**src/rtl/pool_pkg.sv**
```systemverilog
// pool_pkg: shared definitions for the pooling accelerator.
//   - state_t      : controller FSM states
//   - REG_*        : slave register word indices
//   - DATA_W       : data word width (signed Q8.24)
//   - FRAC_BITS    : number of fraction bits in a Q8.24 word
//   - DIM_W        : used low bits of the W/H/C registers
package pool_pkg;

  localparam int DATA_W    = 32;
  localparam int FRAC_BITS = 24;
  localparam int DIM_W     = 16;

  localparam logic [2:0] REG_CTRL = 3'd0;
  localparam logic [2:0] REG_SRC  = 3'd1;
  localparam logic [2:0] REG_DST  = 3'd2;
  localparam logic [2:0] REG_W    = 3'd3;
  localparam logic [2:0] REG_H    = 3'd4;
  localparam logic [2:0] REG_C    = 3'd5;

  typedef enum logic [2:0] {
    ST_IDLE,
    ST_LOAD,
    ST_RD,
    ST_WR,
    ST_DONE
  } state_t;

endpackage

```
**src/rtl/pool_window_max.sv**
```systemverilog
// pool_window_max: running maximum over one 2x2 pooling window.
//   Optional feature macro: POOL_RELU_EN (clamps negative maxima to 0).
// Ports:
//   clk      in   clock
//   rst_n    in   asynchronous active-low reset
//   i_clear  in   first word of a window: discard the previous max
//   i_en     in   a read word is accepted this cycle; update the register
//   i_data   in   word being accepted
//   o_max    out  max including i_data (valid while i_en), ReLU applied
//                 when POOL_RELU_EN is defined
module pool_window_max
  import pool_pkg::*;
(
  input  logic              clk,
  input  logic              rst_n,
  input  logic              i_clear,
  input  logic              i_en,
  input  logic [DATA_W-1:0] i_data,
  output logic [DATA_W-1:0] o_max
);

  logic [DATA_W-1:0] r_max;
  logic [DATA_W-1:0] w_cur;

  // Combinational view of the max including the word being accepted, so the
  // controller can capture the finished window on the fourth read's edge.
  always_comb begin
    if (i_clear) begin
      w_cur = i_data;
    end else if ($signed(i_data) > $signed(r_max)) begin
      w_cur = i_data;
    end else begin
      w_cur = r_max;
    end
  end

  always_ff @(posedge clk or negedge rst_n) begin
    if (!rst_n) begin
      r_max <= '0;
    end else if (i_en) begin
      r_max <= w_cur;
    end
  end

`ifdef POOL_RELU_EN
  assign o_max = w_cur[DATA_W-1] ? '0 : w_cur;
`else
  assign o_max = w_cur;
`endif

endmodule

```
**src/rtl/pool_controller.sv**
```systemverilog
// pool_controller: Avalon-MM 2x2 stride-2 max-pooling accelerator.
//   Reads channel-major/row-major Q8.24 feature maps from SDRAM, takes the
//   signed max of each 2x2 window (optional ReLU via POOL_RELU_EN), and
//   writes the pooled maps densely back to SDRAM.
//   Optional feature macro: POOL_RELU_EN.
// Ports:
//   clk, reset            clock, asynchronous active-low reset
//   slave_*               register port: 0 ctrl/status, 1 src, 2 dst,
//                         3 W, 4 H, 5 C; zero-latency read mux
//   master_waitrequest    SDRAM stall
//   master_address        byte address (word index * 4)
//   master_read/_write    SDRAM requests (never both high)
//   master_readdata       captured in the cycle waitrequest is low
//   master_writedata      pooled result
module pool_controller
  import pool_pkg::*;
(
  input  logic              clk,
  input  logic              reset,
  output logic              slave_waitrequest,
  input  logic [2:0]        slave_address,
  input  logic              slave_read,
  output logic [31:0]       slave_readdata,
  input  logic              slave_write,
  input  logic [31:0]       slave_writedata,
  input  logic              master_waitrequest,
  output logic [31:0]       master_address,
  output logic              master_read,
  input  logic [DATA_W-1:0] master_readdata,
  output logic              master_write,
  output logic [DATA_W-1:0] master_writedata
);

  localparam logic [DIM_W-1:0] DIM_ONE = DIM_W'(1);
  localparam logic [DIM_W-1:0] DIM_TWO = DIM_W'(2);

  // configuration / status
  logic [31:0]      r_src;
  logic [31:0]      r_dst;
  logic [DIM_W-1:0] r_w;
  logic [DIM_W-1:0] r_h;
  logic [DIM_W-1:0] r_c;
  logic             r_done;
  logic             r_busy;

  // walk state
  state_t           r_state;
  logic [31:0]      r_wh;
  logic [31:0]      r_p;
  logic [31:0]      r_row_start;
  logic [31:0]      r_ch_start;
  logic [31:0]      r_q;
  logic [DIM_W-1:0] r_col;
  logic [DIM_W-1:0] r_row;
  logic [DIM_W-1:0] r_ch;
  logic [1:0]       r_k;

  // registered master outputs
  logic              r_master_read;
  logic              r_master_write;
  logic [31:0]       r_master_address;
  logic [DATA_W-1:0] r_master_writedata;

  logic              w_start;
  logic              w_cfg_wr;
  logic [31:0]       w_w32;
  logic [31:0]       w_h32;
  logic [31:0]       w_wh;
  logic [DIM_W-1:0]  w_ow;
  logic [DIM_W-1:0]  w_oh;
  logic              w_degenerate;
  logic              w_last_col;
  logic              w_last_row;
  logic              w_last_ch;
  logic [31:0]       w_next_off;
  logic [31:0]       w_next_p;
  logic              w_rd_accept;
  logic [DATA_W-1:0] w_max;

  assign slave_waitrequest = 1'b0;
  assign master_read       = r_master_read;
  assign master_write      = r_master_write;
  assign master_address    = r_master_address;
  assign master_writedata  = r_master_writedata;

  assign w_start  = slave_write && (slave_address == REG_CTRL);
  assign w_cfg_wr = slave_write && !r_busy;

  assign w_w32 = {{(32-DIM_W){1'b0}}, r_w};
  assign w_h32 = {{(32-DIM_W){1'b0}}, r_h};
  assign w_wh  = w_w32 * w_h32;   // truncated to 32 bits

  // Odd dimensions floor: the last column/row simply never gets a window.
  assign w_ow = r_w >> 1;
  assign w_oh = r_h >> 1;

  assign w_degenerate = (r_w < DIM_TWO) || (r_h < DIM_TWO) || (r_c == '0);
  assign w_last_col   = (r_col == w_ow - DIM_ONE);
  assign w_last_row   = (r_row == w_oh - DIM_ONE);
  assign w_last_ch    = (r_ch  == r_c  - DIM_ONE);

  // Offset of the window word after the one currently being read
  // (read order p, p+1, p+W, p+W+1).
  always_comb begin
    case (r_k)
      2'd0:    w_next_off = 32'd1;
      2'd1:    w_next_off = w_w32;
      2'd2:    w_next_off = w_w32 + 32'd1;
      default: w_next_off = 32'd0;
    endcase
  end

  // Base of the next window after the current output is written.
  always_comb begin
    if (!w_last_col) begin
      w_next_p = r_p + 32'd2;
    end else if (!w_last_row) begin
      w_next_p = r_row_start + (w_w32 << 1);
    end else begin
      w_next_p = r_ch_start + r_wh;
    end
  end

  assign w_rd_accept = (r_state == ST_RD) && !master_waitrequest;

  pool_window_max u_window_max (
    .clk     (clk),
    .rst_n   (reset),
    .i_clear (r_k == 2'd0),
    .i_en    (w_rd_accept),
    .i_data  (master_readdata),
    .o_max   (w_max)
  );

  // Configuration registers; frozen while a job is running.
  always_ff @(posedge clk or negedge reset) begin
    if (!reset) begin
      r_src <= '0;
      r_dst <= '0;
      r_w   <= '0;
      r_h   <= '0;
      r_c   <= '0;
    end else if (w_cfg_wr) begin
      case (slave_address)
        REG_SRC: r_src <= slave_writedata;
        REG_DST: r_dst <= slave_writedata;
        REG_W:   r_w   <= slave_writedata[DIM_W-1:0];
        REG_H:   r_h   <= slave_writedata[DIM_W-1:0];
        REG_C:   r_c   <= slave_writedata[DIM_W-1:0];
        default: ;
      endcase
    end
  end

  // Zero-latency register read mux.
  always_comb begin
    slave_readdata = '0;
    if (slave_read) begin
      case (slave_address)
        REG_CTRL: slave_readdata = {30'b0, r_busy, r_done};
        REG_SRC:  slave_readdata = r_src;
        REG_DST:  slave_readdata = r_dst;
        REG_W:    slave_readdata = {{(32-DIM_W){1'b0}}, r_w};
        REG_H:    slave_readdata = {{(32-DIM_W){1'b0}}, r_h};
        REG_C:    slave_readdata = {{(32-DIM_W){1'b0}}, r_c};
        default:  slave_readdata = '0;
      endcase
    end
  end

  // Main FSM. done/busy are updated on the edge that enters DONE so that
  // software sees completion in the DONE cycle itself.
  always_ff @(posedge clk or negedge reset) begin
    if (!reset) begin
      r_state            <= ST_IDLE;
      r_done             <= 1'b0;
      r_busy             <= 1'b0;
      r_wh               <= '0;
      r_p                <= '0;
      r_row_start        <= '0;
      r_ch_start         <= '0;
      r_q                <= '0;
      r_col              <= '0;
      r_row              <= '0;
      r_ch               <= '0;
      r_k                <= '0;
      r_master_read      <= 1'b0;
      r_master_write     <= 1'b0;
      r_master_address   <= '0;
      r_master_writedata <= '0;
    end else begin
      case (r_state)
        ST_IDLE, ST_DONE: begin
          if (w_start) begin
            r_state <= ST_LOAD;
            r_busy  <= 1'b1;
            r_done  <= 1'b0;
          end else begin
            r_state <= ST_IDLE;
          end
        end

        ST_LOAD: begin
          r_wh        <= w_wh;
          r_p         <= r_src;
          r_row_start <= r_src;
          r_ch_start  <= r_src;
          r_q         <= r_dst;
          r_col       <= '0;
          r_row       <= '0;
          r_ch        <= '0;
          r_k         <= '0;
          if (w_degenerate) begin
            r_state <= ST_DONE;
            r_done  <= 1'b1;
            r_busy  <= 1'b0;
          end else begin
            r_state          <= ST_RD;
            r_master_read    <= 1'b1;
            r_master_address <= r_src << 2;
          end
        end

        ST_RD: begin
          if (!master_waitrequest) begin
            if (r_k == 2'd3) begin
              r_master_read      <= 1'b0;
              r_master_write     <= 1'b1;
              r_master_address   <= r_q << 2;
              r_master_writedata <= w_max;
              r_state            <= ST_WR;
            end else begin
              r_k              <= r_k + 2'd1;
              r_master_address <= (r_p + w_next_off) << 2;
            end
          end
        end

        ST_WR: begin
          if (!master_waitrequest) begin
            r_master_write <= 1'b0;
            r_q            <= r_q + 32'd1;
            r_k            <= '0;
            if (w_last_col && w_last_row && w_last_ch) begin
              r_state <= ST_DONE;
              r_done  <= 1'b1;
              r_busy  <= 1'b0;
            end else begin
              r_p <= w_next_p;
              if (!w_last_col) begin
                r_col <= r_col + DIM_ONE;
              end else if (!w_last_row) begin
                r_col       <= '0;
                r_row       <= r_row + DIM_ONE;
                r_row_start <= w_next_p;
              end else begin
                r_col       <= '0;
                r_row       <= '0;
                r_ch        <= r_ch + DIM_ONE;
                r_row_start <= w_next_p;
                r_ch_start  <= w_next_p;
              end
              r_master_read    <= 1'b1;
              r_master_address <= w_next_p << 2;
              r_state          <= ST_RD;
            end
          end
        end

        default: r_state <= ST_IDLE;
      endcase
    end
  end

endmodule

```
**config.mk**
```make
export PLATFORM = ihp-sg13g2
export DESIGN_NAME = pool_controller
export DESIGN_NICKNAME = d
export VERILOG_FILES = /design/src/rtl/pool_pkg.sv /design/src/rtl/pool_window_max.sv /design/src/rtl/pool_controller.sv
export SDC_FILE = /design/constraint.sdc
export NUM_CORES = 2
export LEC_CHECK = 0
export BUFFER_PORTS_ARGS = -buffer_cell sg13g2_buf_4
export CAP_MARGIN = 10
export CORE_UTILIZATION = 30
export DETAILED_ROUTE_END_ITERATION = 6
export PLACE_DENSITY = 0.43
export SLEW_MARGIN = 20
export SYNTH_ARGS = -nofsm -noshare
export SYNTH_HDL_FRONTEND = slang
export SYNTH_SLANG_ARGS = --single-unit
```
**constraint.sdc**
```tcl
create_clock -name clk -period 5.5 [get_ports clk]
set_input_delay 0.55 -clock clk [delete_from_list [all_inputs] [get_ports clk]]
set_output_delay 0.55 -clock clk [all_outputs]
set_load 0.005 [all_outputs]
```
**ihp-sg13g2_excerpts/config.mk**
```make
# Some lines of ihp-sg13g2/config.mk
# The design's config.mk overrides what is set with ?=.
export DONT_USE_CELLS += \
sg13g2_lgcp_1 \
sg13g2_sighold \
sg13g2_slgcp_1 \
sg13g2_dfrbp_2
export MIN_ROUTING_LAYER    ?= Metal2
export MAX_ROUTING_LAYER    ?= Metal5
```
**ihp-sg13g2_excerpts/tech.lef**
```lef
# Some lines of ihp-sg13g2/lef/sg13g2_tech.lef
LAYER Metal1
  TYPE ROUTING ;
  DIRECTION HORIZONTAL ;
  PITCH 0.42 ;
  WIDTH 0.16 ;
END Metal1
LAYER Metal2
  TYPE ROUTING ;
  DIRECTION VERTICAL ;
  PITCH 0.48 ;
  WIDTH 0.20 ;
END Metal2
LAYER Metal3
  TYPE ROUTING ;
  DIRECTION HORIZONTAL ;
  PITCH 0.42 ;
  WIDTH 0.20 ;
END Metal3
LAYER Metal4
  TYPE ROUTING ;
  DIRECTION VERTICAL ;
  PITCH 0.48 ;
  WIDTH 0.20 ;
END Metal4
LAYER Metal5
  TYPE ROUTING ;
  DIRECTION HORIZONTAL ;
  PITCH 0.42 ;
  WIDTH 0.20 ;
END Metal5
# Some lines of ihp-sg13g2/lef/sg13g2_stdcell.lef
SITE CoreSite
  CLASS CORE ;
  SIZE 0.48 BY 3.78 ;
END CoreSite
```
**ihp-sg13g2_excerpts/setRC.tcl**
```tcl
# Some lines of ihp-sg13g2/setRC.tcl
# Resistance in kohm and capacitance in pF, per um of wire. Final timing uses extracted values instead.
set_layer_rc -layer Metal2 -resistance 2.53519E-03 -capacitance 1.69121E-04
set_layer_rc -layer Metal3 -resistance 1.54329E-03 -capacitance 1.82832E-04
set_layer_rc -layer Metal4 -resistance 6.31424E-04 -capacitance 1.66454E-04
set_layer_rc -layer Metal5 -resistance 6.84051E-04 -capacitance 8.57431E-05
set_wire_rc -signal -resistance 2.07259E-03 -capacitance 1.73072E-04
set_wire_rc -clock -resistance 2.48603E-03 -capacitance 1.44812E-04
```
**ihp-sg13g2_excerpts/cells.lib**
```liberty
/* Parts of the Liberty data used for synthesis and timing (excerpt, values as in the source).
   Cells: for some kinds of gate, the type with the most total area after synthesis. Some cells of
   the worst setup path after synthesis are included. Delay tables are given for some arcs of that
   path, cut to the rows and columns near its slews and loads. Where several tables fit an arc's
   edges, the slowest sets its delay; tables that set no delay on this path are left out. Everything
   else is left out. */
/* ihp-sg13g2/lib/sg13g2_stdcell_typ_1p20V_25C.lib */
library (sg13g2_stdcell_typ_1p20V_25C) {
  delay_model : table_lookup;
  capacitive_load_unit (1,pf);
  leakage_power_unit : "1pW";
  time_unit : "1ns";
  voltage_unit : "1V";
  nom_temperature : 25;
  nom_voltage : 1.2;
  operating_conditions (sg13g2_stdcell_typ_1p20V_25C) {
    process : 1;
    temperature : 25;
    voltage : 1.2;
  }
  lu_table_template (TIMING_DELAY_7x7ds1) {
    variable_1 : input_net_transition;
    variable_2 : total_output_net_capacitance;
  }
  cell (sg13g2_a21oi_2) {
    area : 14.5152;
    pin (Y) {
      direction : "output";
      function : "!((A1*A2)+B1)";
      timing () {
        related_pin : "A2";
        timing_sense : negative_unate;
        timing_type : combinational;
        cell_rise (TIMING_DELAY_7x7ds1) {
          index_1 ("0.0186, 0.0966");
          index_2 ("0.001, 0.0468");
          values ( \
            "0.0509954, 0.185723", \
            "0.0785486, 0.218856" \
          );
        }
      }
    }
    pin (A1) {
      direction : "input";
      capacitance : 0.00581304;
      rise_capacitance : 0.00575811;
      fall_capacitance : 0.00586796;
    }
    pin (A2) {
      direction : "input";
      capacitance : 0.00608028;
      rise_capacitance : 0.00617136;
      fall_capacitance : 0.0059892;
    }
    pin (B1) {
      direction : "input";
      capacitance : 0.00564011;
      rise_capacitance : 0.00578165;
      fall_capacitance : 0.00549856;
    }
  }
  cell (sg13g2_buf_2) {
    area : 9.072;
    pin (X) {
      direction : "output";
      function : "A";
      timing () {
        related_pin : "A";
        timing_sense : positive_unate;
        timing_type : combinational;
        cell_fall (TIMING_DELAY_7x7ds1) {
          index_1 ("0.0186, 0.0966");
          index_2 ("0.001, 0.0468");
          values ( \
            "0.0610477, 0.122568", \
            "0.0973287, 0.160149" \
          );
        }
      }
    }
    pin (A) {
      direction : "input";
      capacitance : 0.00261926;
      rise_capacitance : 0.002663;
      fall_capacitance : 0.00257552;
    }
  }
  cell (sg13g2_dfrbpq_1) {
    area : 48.9888;
    cell_leakage_power : 510.516;
    pin (Q) {
      direction : "output";
      function : "IQ";
      timing () {
        related_pin : "CLK";
        timing_sense : non_unate;
        timing_type : rising_edge;
        cell_rise (TIMING_DELAY_7x7ds1) {
          index_1 ("0.0186, 0.0966, 0.174");
          index_2 ("0.001, 0.0234, 0.039");
          values ( \
            "0.156312, 0.221556, 0.264872", \
            "0.193883, 0.259702, 0.303134", \
            "0.219552, 0.28525, 0.328671" \
          );
        }
      }
    }
    pin (CLK) {
      direction : "input";
      capacitance : 0.00276968;
      rise_capacitance : 0.00296935;
      fall_capacitance : 0.00253673;
    }
    pin (D) {
      direction : "input";
      capacitance : 0.00141962;
      rise_capacitance : 0.00140953;
      fall_capacitance : 0.00142972;
    }
    pin (RESET_B) {
      direction : "input";
      capacitance : 0.00508666;
      rise_capacitance : 0.00509659;
      fall_capacitance : 0.00507838;
    }
    ff (IQ,IQN) {
      clear : "RESET_B'";
      clocked_on : "CLK";
      next_state : "D";
    }
  }
  cell (sg13g2_mux2_1) {
    area : 18.144;
    cell_leakage_power : 246.339;
    pin (X) {
      direction : "output";
      function : "(!S*A0)+(S*A1)";
    }
    pin (A0) {
      direction : "input";
      capacitance : 0.00278055;
      rise_capacitance : 0.00282301;
      fall_capacitance : 0.00273808;
    }
    pin (A1) {
      direction : "input";
      capacitance : 0.00288461;
      rise_capacitance : 0.0029269;
      fall_capacitance : 0.00284232;
    }
    pin (S) {
      direction : "input";
      capacitance : 0.00505031;
      rise_capacitance : 0.00509659;
      fall_capacitance : 0.00500403;
    }
  }
  cell (sg13g2_o21ai_1) {
    area : 9.072;
    pin (Y) {
      direction : "output";
      function : "!((A1+A2)*B1)";
      timing () {
        related_pin : "A1";
        timing_sense : negative_unate;
        timing_type : combinational;
        cell_fall (TIMING_DELAY_7x7ds1) {
          index_1 ("0.0186, 0.0966, 0.174");
          index_2 ("0.001, 0.0234");
          values ( \
            "0.0463427, 0.141384", \
            "0.0732122, 0.176555", \
            "0.089886, 0.206298" \
          );
        }
      }
    }
    pin (A1) {
      direction : "input";
      capacitance : 0.00337155;
      rise_capacitance : 0.00346418;
      fall_capacitance : 0.00327892;
    }
    pin (A2) {
      direction : "input";
      capacitance : 0.0033406;
      rise_capacitance : 0.00352754;
      fall_capacitance : 0.00315366;
    }
    pin (B1) {
      direction : "input";
      capacitance : 0.00320963;
      rise_capacitance : 0.00329962;
      fall_capacitance : 0.00311964;
    }
  }
  cell (sg13g2_xnor2_1) {
    area : 14.5152;
    cell_leakage_power : 194.767;
    pin (Y) {
      direction : "output";
      function : "!(A^B)";
      timing () {
        related_pin : "B";
        timing_sense : positive_unate;
        timing_type : combinational;
        when : "A";
        cell_rise (TIMING_DELAY_7x7ds1) {
          index_1 ("0.0186, 0.0966, 0.174, 0.3294");
          index_2 ("0.001, 0.0234");
          values ( \
            "0.0680719, 0.134896", \
            "0.100331, 0.168662", \
            "0.121679, 0.190904", \
            "0.151833, 0.223555" \
          );
        }
      }
      timing () {
        related_pin : "B";
        timing_sense : non_unate;
        timing_type : combinational;
        cell_rise (TIMING_DELAY_7x7ds1) {
          index_1 ("0.0186, 0.0966, 0.174");
          index_2 ("0.001, 0.0234, 0.039");
          values ( \
            "0.04714, 0.18021, 0.270233", \
            "0.0754391, 0.216223, 0.306536", \
            "0.0931871, 0.250497, 0.341779" \
          );
        }
      }
    }
    pin (A) {
      direction : "input";
      capacitance : 0.00562179;
      rise_capacitance : 0.00565498;
      fall_capacitance : 0.0055886;
    }
    pin (B) {
      direction : "input";
      capacitance : 0.00508831;
      rise_capacitance : 0.00510961;
      fall_capacitance : 0.00506701;
    }
  }
}
```
After elaboration in Yosys (flattened, before gate mapping)
Index checks and enable logic that the tools add are counted.
{"block": "word_totals", "word_cells": 172, "regBits": 425, "inputBits": 72}
{"block": "op_classes", "n_reduce_logical": 34, "n_mux": 72, "bitwise_logic": 1, "n_addsub": 13, "mul": 1, "n_lt_le_gt_ge": 3, "eq_ne": 26}
{"cell": "32-bit 2-to-1 mux", "n": 20}
{"cell": "32-bit one-hot mux with 2 select lines", "n": 4}
{"cell": "32-bit one-hot mux with 6 select lines", "n": 1}
{"cell": "16-bit 2-to-1 mux", "n": 11}
{"cell": "16-bit one-hot mux with 2 select lines", "n": 3}
{"cell": "32-bit one-hot mux with 3 select lines", "n": 1}
{"cell": "17-bit one-hot mux with 3 select lines", "n": 1}
{"cell": "16-bit by 1-bit adder with 16-bit output, second input constant", "n": 3}
{"cell": "16-bit == test", "n": 3}
{"cell": "32-bit by 1-bit adder with 32-bit output, second input constant", "n": 1}
{"cell": "32-bit by 17-bit adder with 32-bit output", "n": 1}
{"cell": "32-bit by 2-bit adder with 32-bit output, second input constant", "n": 1}
{"cell": "32-bit adder", "n": 1}
{"cell": "32-bit > comparator", "n": 1}
{"cell": "16-bit by 2-bit less-than comparator with 1-bit output, second input constant", "n": 2}
{"cell": "16-bit by 16-bit multiplier with 32-bit output", "n": 1}
{"cell": "15-bit by 1-bit subtractor with 16-bit output, second input constant", "n": 2}
{"cell": "30-bit by 17-bit adder with 30-bit output", "n": 1}
{"cell": "2-bit inequality test, second input constant", "n": 10}
{"cell": "16-bit by 1-bit adder with 17-bit output, second input constant", "n": 1}
{"cell": "1-bit 2-to-1 mux", "n": 17}
{"cell": "16-bit zero test", "n": 1}
{"cell": "16-bit by 1-bit subtractor with 16-bit output, second input constant", "n": 1}
{"cell": "3-bit 2-to-1 mux", "n": 5}
{"cell": "26 further kinds", "n": 57}

Logic depth before layout (Yosys ltp)
{"block": "logic_depth", "depth_word": 9, "ltp_mapped": 35, "mapped_depth_nobuf": 25}

Hierarchy
From an unflattened synthesis, not the netlist that was laid out.
{"block": "unflattened", "hier_cells": 4940, "area_unflattened_um2": 66579.5}
{"module": "pool_controller", "cells_per_inst": 4696, "area_per_inst_um2": 62221.5, "n_inst": 1}
{"module": "pool_window_max", "cells_per_inst": 244, "area_per_inst_um2": 4358.0, "n_inst": 1}

Least setup slack after synthesis
Ideal clock, no wire load.
{"block": "synth_timing", "path_kind": "reg2reg", "start": "register r_w[2]", "end": "register r_wh[29]", "path_stages_with_launch": 33, "period_less_slack_ns": 3.814, "required_time_ns": 5.374, "setup_time_ns": 0.126, "arrival_ns": 3.687, "slack_ns": 1.686, "path_cell_list": "dfrbpq_1 > buf_16 > buf_16 > nand2_1 > xnor2_1 > mux2_1 > buf_2 > or2_1 > xnor2_1 > a221oi_1 > buf_2 > o21ai_1 > a22oi_1 > nand2_2 > a221oi_1 > nor3_2 > nor4_1 > or3_1 > buf_2 > a21oi_1 > buf_4 > a221oi_1 > nor2_2 > o21ai_1 > buf_4 > a21oi_1 > nor3_2 > o21ai_1 > a21oi_2 > o21ai_1 > a221oi_1 > xnor2_1 > o21ai_1"}
{"block": "synth_via", "elab_chain_len": 1}
{"element": "from (decl)", "line": "pool_controller.sv:40", "rtl": "logic [DIM_W-1:0] r_w;"}
{"element": "from (signal assigned)", "line": "pool_controller.sv:147", "rtl": "REG_W: r_w <= slave_writedata[DIM_W-1:0];"}
{"element": "16-bit by 16-bit multiplier with 32-bit output", "line": "pool_controller.sv:91", "rtl": "assign w_wh = w_w32 * w_h32;"}
{"element": "to (signal assigned)", "line": "pool_controller.sv:204", "rtl": "r_wh <= w_wh;"}
{"element": "to (decl)", "line": "pool_controller.sv:48", "rtl": "logic [31:0] r_wh;"}
Every way passes these cells.
A chain may end at the register's enable or synchronous reset.

Final worst setup path
{"block": "layout_timing", "start": "register r_h[9]", "end": "register r_wh[29]"}
{"block": "layout_via", "elab_chain_len": 1}
{"element": "from (decl)", "line": "pool_controller.sv:41", "rtl": "logic [DIM_W-1:0] r_h;"}
{"element": "from (signal assigned)", "line": "pool_controller.sv:148", "rtl": "REG_H: r_h <= slave_writedata[DIM_W-1:0];"}
{"element": "16-bit by 16-bit multiplier with 32-bit output", "line": "pool_controller.sv:91"}
Every way passes these cells.

Use of the excerpt's cells after synthesis
{"cell_type": "dfrbpq_1", "n": 413, "total_area_um2": 20232.4}
{"cell_type": "xnor2_1", "n": 516, "total_area_um2": 7489.8}
{"cell_type": "mux2_1", "n": 312, "total_area_um2": 5660.9}
{"cell_type": "o21ai_1", "n": 479, "total_area_um2": 4345.5}
{"cell_type": "buf_2", "n": 81, "total_area_um2": 734.8}
{"cell_type": "a21oi_2", "n": 3, "total_area_um2": 43.5}
{"cell_type": "other types (34)", "n": 3347, "total_area_um2": 30621.7}
{"cell_type": "all cells", "n": 5151, "total_area_um2": 69128.8}

Cell delays on the worst setup path before layout
Ideal clock, no wire load.
{"block": "synth_launch", "path_kind": "reg2reg", "launch_clk_at_ns": 0.0000}
{"cell_type": "dfrbpq_1", "pins": "CLK to Q", "edges": "rise to rise", "input_slew_ns": 0.0000, "load_pF": 0.0173, "arc_delay_ns": 0.1948}
{"cell_type": "buf_16", "pins": "A to X", "edges": "rise to rise", "input_slew_ns": 0.0798, "load_pF": 0.0290, "arc_delay_ns": 0.0912}
{"cell_type": "buf_16", "pins": "A to X", "edges": "rise to rise", "input_slew_ns": 0.0240, "load_pF": 0.0466, "arc_delay_ns": 0.0676}
{"cell_type": "nand2_1", "pins": "A to Y", "edges": "rise to fall", "input_slew_ns": 0.0258, "load_pF": 0.0136, "arc_delay_ns": 0.0861}
{"cell_type": "xnor2_1", "pins": "B to Y", "edges": "fall to rise", "input_slew_ns": 0.0880, "load_pF": 0.0153, "arc_delay_ns": 0.1617}
{"cell_type": "mux2_1", "pins": "S to X", "edges": "rise to fall", "input_slew_ns": 0.1597, "load_pF": 0.0026, "arc_delay_ns": 0.1940}
{"cell_type": "buf_2", "pins": "A to X", "edges": "fall to fall", "input_slew_ns": 0.0342, "load_pF": 0.0178, "arc_delay_ns": 0.0909}
{"cell_type": "or2_1", "pins": "A to X", "edges": "fall to fall", "input_slew_ns": 0.0404, "load_pF": 0.0056, "arc_delay_ns": 0.1142}
{"cell_type": "xnor2_1", "pins": "A to Y", "edges": "fall to fall", "input_slew_ns": 0.0360, "load_pF": 0.0110, "arc_delay_ns": 0.1225}
{"cell_type": "a221oi_1", "pins": "B1 to Y", "edges": "fall to rise", "input_slew_ns": 0.0845, "load_pF": 0.0027, "arc_delay_ns": 0.1331}
{"cell_type": "buf_2", "pins": "A to X", "edges": "rise to rise", "input_slew_ns": 0.1048, "load_pF": 0.0136, "arc_delay_ns": 0.1157}
{"cell_type": "o21ai_1", "pins": "A2 to Y", "edges": "rise to fall", "input_slew_ns": 0.0426, "load_pF": 0.0031, "arc_delay_ns": 0.0558}
{"cell_type": "[... 9 more ...]"}
{"cell_type": "a221oi_1", "pins": "B1 to Y", "edges": "fall to rise", "input_slew_ns": 0.0353, "load_pF": 0.0115, "arc_delay_ns": 0.1956}
{"cell_type": "nor2_2", "pins": "B to Y", "edges": "rise to fall", "input_slew_ns": 0.2112, "load_pF": 0.0119, "arc_delay_ns": 0.0858}
{"cell_type": "o21ai_1", "pins": "A1 to Y", "edges": "fall to rise", "input_slew_ns": 0.0610, "load_pF": 0.0039, "arc_delay_ns": 0.1026}
{"cell_type": "buf_4", "pins": "A to X", "edges": "rise to rise", "input_slew_ns": 0.0778, "load_pF": 0.0208, "arc_delay_ns": 0.1189}
{"cell_type": "a21oi_1", "pins": "A2 to Y", "edges": "rise to fall", "input_slew_ns": 0.0401, "load_pF": 0.0054, "arc_delay_ns": 0.0707}
{"cell_type": "nor3_2", "pins": "C to Y", "edges": "fall to rise", "input_slew_ns": 0.0559, "load_pF": 0.0091, "arc_delay_ns": 0.0946}
{"cell_type": "o21ai_1", "pins": "A1 to Y", "edges": "rise to fall", "input_slew_ns": 0.0978, "load_pF": 0.0060, "arc_delay_ns": 0.0966}
{"cell_type": "a21oi_2", "pins": "A2 to Y", "edges": "fall to rise", "input_slew_ns": 0.0620, "load_pF": 0.0137, "arc_delay_ns": 0.1045}
{"cell_type": "o21ai_1", "pins": "A1 to Y", "edges": "rise to fall", "input_slew_ns": 0.0905, "load_pF": 0.0030, "arc_delay_ns": 0.0801}
{"cell_type": "a221oi_1", "pins": "B2 to Y", "edges": "fall to rise", "input_slew_ns": 0.0450, "load_pF": 0.0051, "arc_delay_ns": 0.1538}
{"cell_type": "xnor2_1", "pins": "B to Y", "edges": "rise to rise", "input_slew_ns": 0.1339, "load_pF": 0.0035, "arc_delay_ns": 0.1184}
{"cell_type": "o21ai_1", "pins": "A2 to Y", "edges": "rise to fall", "input_slew_ns": 0.0781, "load_pF": 0.0014, "arc_delay_ns": 0.0590}
{"block": "synth_capture", "arrival_ns": 3.6871, "required_time_ns": 5.3736, "slack_ns": 1.6864}

==> metrics.md <==
| Metric | Value |
|---|---|
| Outcome | finished clean |
| Sum of negative setup slack | 0 ps |
| Clock Path Buffers | 3 |
| GR peak layer | Metal2 |
| First-pass GRT wire length | between 200 and 300 mm |
| Flops & latches, synth | 413 |
| Setup Skew | about 21 ps |
| Relative slew slack | 0.688 |
| Post-Syn Area | between 0.06 and 0.07 sq mm |
| Metal4 Resource Use GR | 0.000482 |
| Vias after detailed routing | roughly 33000 |
| Die area | ~0.27 sq mm |
| WS Path Type | flop to flop |
| ANT nets after route | 0 |
| GR Metal3 Demand/Resource | 0.156 |
| Initial Utilization | 0.303 |
| Total grt overflow | 0 |
| Boundary pin count | between 150 and 200 |
| Max-fanout violation count | 0 |
| Commonest non-fill, non-tap cell in the layout | nand2_1 |
| PostCTS Resize Cnt | 0 |
| Mapped Cells | 5151 |
| Root buffer cell | buf_16 |
| I/O Buffers | ~170 |
| Synth Area per Inst | between 10 and 15 sq um |
| Detailed Route WL | 181 mm |
| RSZ-0062 raised after global routing | no |
| Die span in x | slightly above 500 microns |
| Die height | between 500 and 600 microns |
| H-Tree Depth | 3 |
| Hold Crit Class | flop to flop |
| DRT iter0 DRCs | around 1700 |
| Crit path max fanout | 8 |
| Final #Nets | ~5200 |
| Fin crit share | 0.882 |
| Netlist cell types | 40 |
| Hold_buf cts | 0 |
| N_taps | 0 |
| Multi-input gate area | about 0.042 sq mm |
| Sequential share of the synthesized area | 0.293 |
| Total global-route track usage | 0.0859 |
| Worst-Skew Late Latency | around 320 ps |
| Max_cap viols | 0 |
| DP Wirelength | between 150 and 200 mm |
| Commonest non-fill, non-tap cells in the layout | nand2_1, xnor2_1, o21ai_1, dfrbpq_1, nor2_1 |
| DRC Markers | 0 |
| Kind of end point of the critical path | flop |
| FF+latch area | 0.0202 sq mm |
| Critical path required time | about 5700 ps |
| Vias in the first global route | 33500 |
| Clock transition at the registers of the reported paths | approximately 30 ps |
| R2R setup slack | 650 ps |
| CTS Buf Count | slightly above 60 |
| Crit path DAT | approximately 5100 ps |
| F_max | around 0.2 GHz |
| Main flop type after synthesis | dfrbpq_1 |
| Largest net degree at the start of global routing | 9 |
| Core area | approximately 0.23 sq mm |
| Post-route minimum period | roughly 4900 ps |
| CTS tree | done |
| Final setup violation count | 0 |
| Postcts setup bufs | 0 |
| Filler instances | 15400 |
| Startpoint types | flop |
| Length of the first detailed-routing pass in iterations | 5 |
| Final hold viol count | 0 |
| Initial antenna violation count | 0 |
| CTS sink count | ~410 |
| Worst-Margin Slew | roughly 780 ps |
| Ant. Diodes | 0 |
| Routed vias/inst | 6.52 |
| Metal2 usage | 0.189 |
| Area growth, synth to finish | 3.15% |
| Row cnt | between 100 and 150 |
| Share of layout cells above drive strength 1 | 0.0520 |
| Average wire per standard cell | approximately 35 microns |
| Pins over their slew limit | 0 |
| Placer congestion estimate | 0.493 |
| Synth warn | 1 |
-- final cells by class --
cell class / count / area share
clock buffer: 66 / 0.0417
inverter: 178 / 0.0136
multi-input combinational: 3885 / 0.587
sequential: 413 / 0.284
tie: 3 / 0.000305
timing repair buffer: 554 / 0.0736
-- sequential cells by signal, indices dropped and copies added (netlist names), 30 cells and up --
register            cells
r_ch_start             30
r_row_start            30
master_address         30
master_writedata       32
r_q                    30
r_wh                   30
u_window_max.r_max     32
r_dst                  32
r_src                  32
r_p                    30
-- final timing paths --
kind                                         from                     to  cells past startpoint
worst min register to register  master_address[7]      master_address[7]                      2
worst max register to register             r_h[9]               r_wh[29]                     24
max in group asynchronous                   reset              r_row[13]                      6
worst min-delay path            master_address[7]      master_address[7]                      2
min in group asynchronous                   reset  u_window_max.r_max[0]                      2
worst max-delay path                       r_h[9]               r_wh[29]                     24
-- stage by stage --
stage / std cells / setup slack (ps) / instance area [sq um] / utilization / hold WS (ps)
6_report: 5099 / 649 / 71300 / 0.312 / 287
5_1_grt: 5099 / 57.3 / 71300 / 0.312 / 309
4_1_cts: 5099 / 481 / 71300 / 0.312 / 289
3_5_place_dp: 5033 / 525 / 68300 / 0.299 / 282
3_3_place_gp: 5033 / 573 / 68300 / 0.299 / 281
2_1_floorplan: 5153 / 1690 / 69100 / - / 270
-- worst max-delay path, stage by stage, from the launching register on --
cell and delay [ps]:
dfrbpq_1 250, buf_1 180, nand4_1 270, o21ai_1 230, xnor2_1 340, nor2b_1 220, xnor2_1 160, xor2_1 350
mux2_1 250, or3_1 150, o21ai_1 230, nand2_1 140, o21ai_1 140, a21oi_2 190, a221oi_1 260, nor2_2 100
o21ai_1 270, a21oi_1 140, nor3_2 120, o21ai_1 110, a21oi_2 140, o21ai_1 100, a221oi_1 170, xnor2_1 130
o21ai_1 70
-- metal layers --
layer,share of wire,wire length [microns]
Metal2,0.49,87800
Metal3,0.50,89700
Metal5,0.00031,57
Metal4,0.019,3390
-- Yosys cell counts (all sizes together) (15+ instances only) --
cell type,instances,area (sq um)
and2,114,1030
mux2,312,5660
a21o,95,1210
a221oi,83,1200
a21oi,287,2620
and3,27,343
nor4,40,468
nand3b,22,279
nand4,64,697
inv,178,969
buf,674,6060
or2,90,816
nor2b,65,597
a22oi,141,1530
nand2b,78,713
nor2,386,2820
dfrbpq,413,20200
nand3,107,971
o21ai,479,4350
xnor2,516,7490
and4,15,218
nand2,644,4690
xor2,206,2990
nor3,96,907
-- cell families after synthesis --
family,share of synthesized area
AND/OR/NAND/NOR,0.214
buffers and inverters,0.102
other,0.000105
flip-flops,0.293
XOR/XNOR,0.152
multiplexers,0.0824
AO/OA/AOI/OAI,0.158
Power is not shown: default switching activity piles up to over one toggle a cycle in this logic, so the estimate is an artifact.
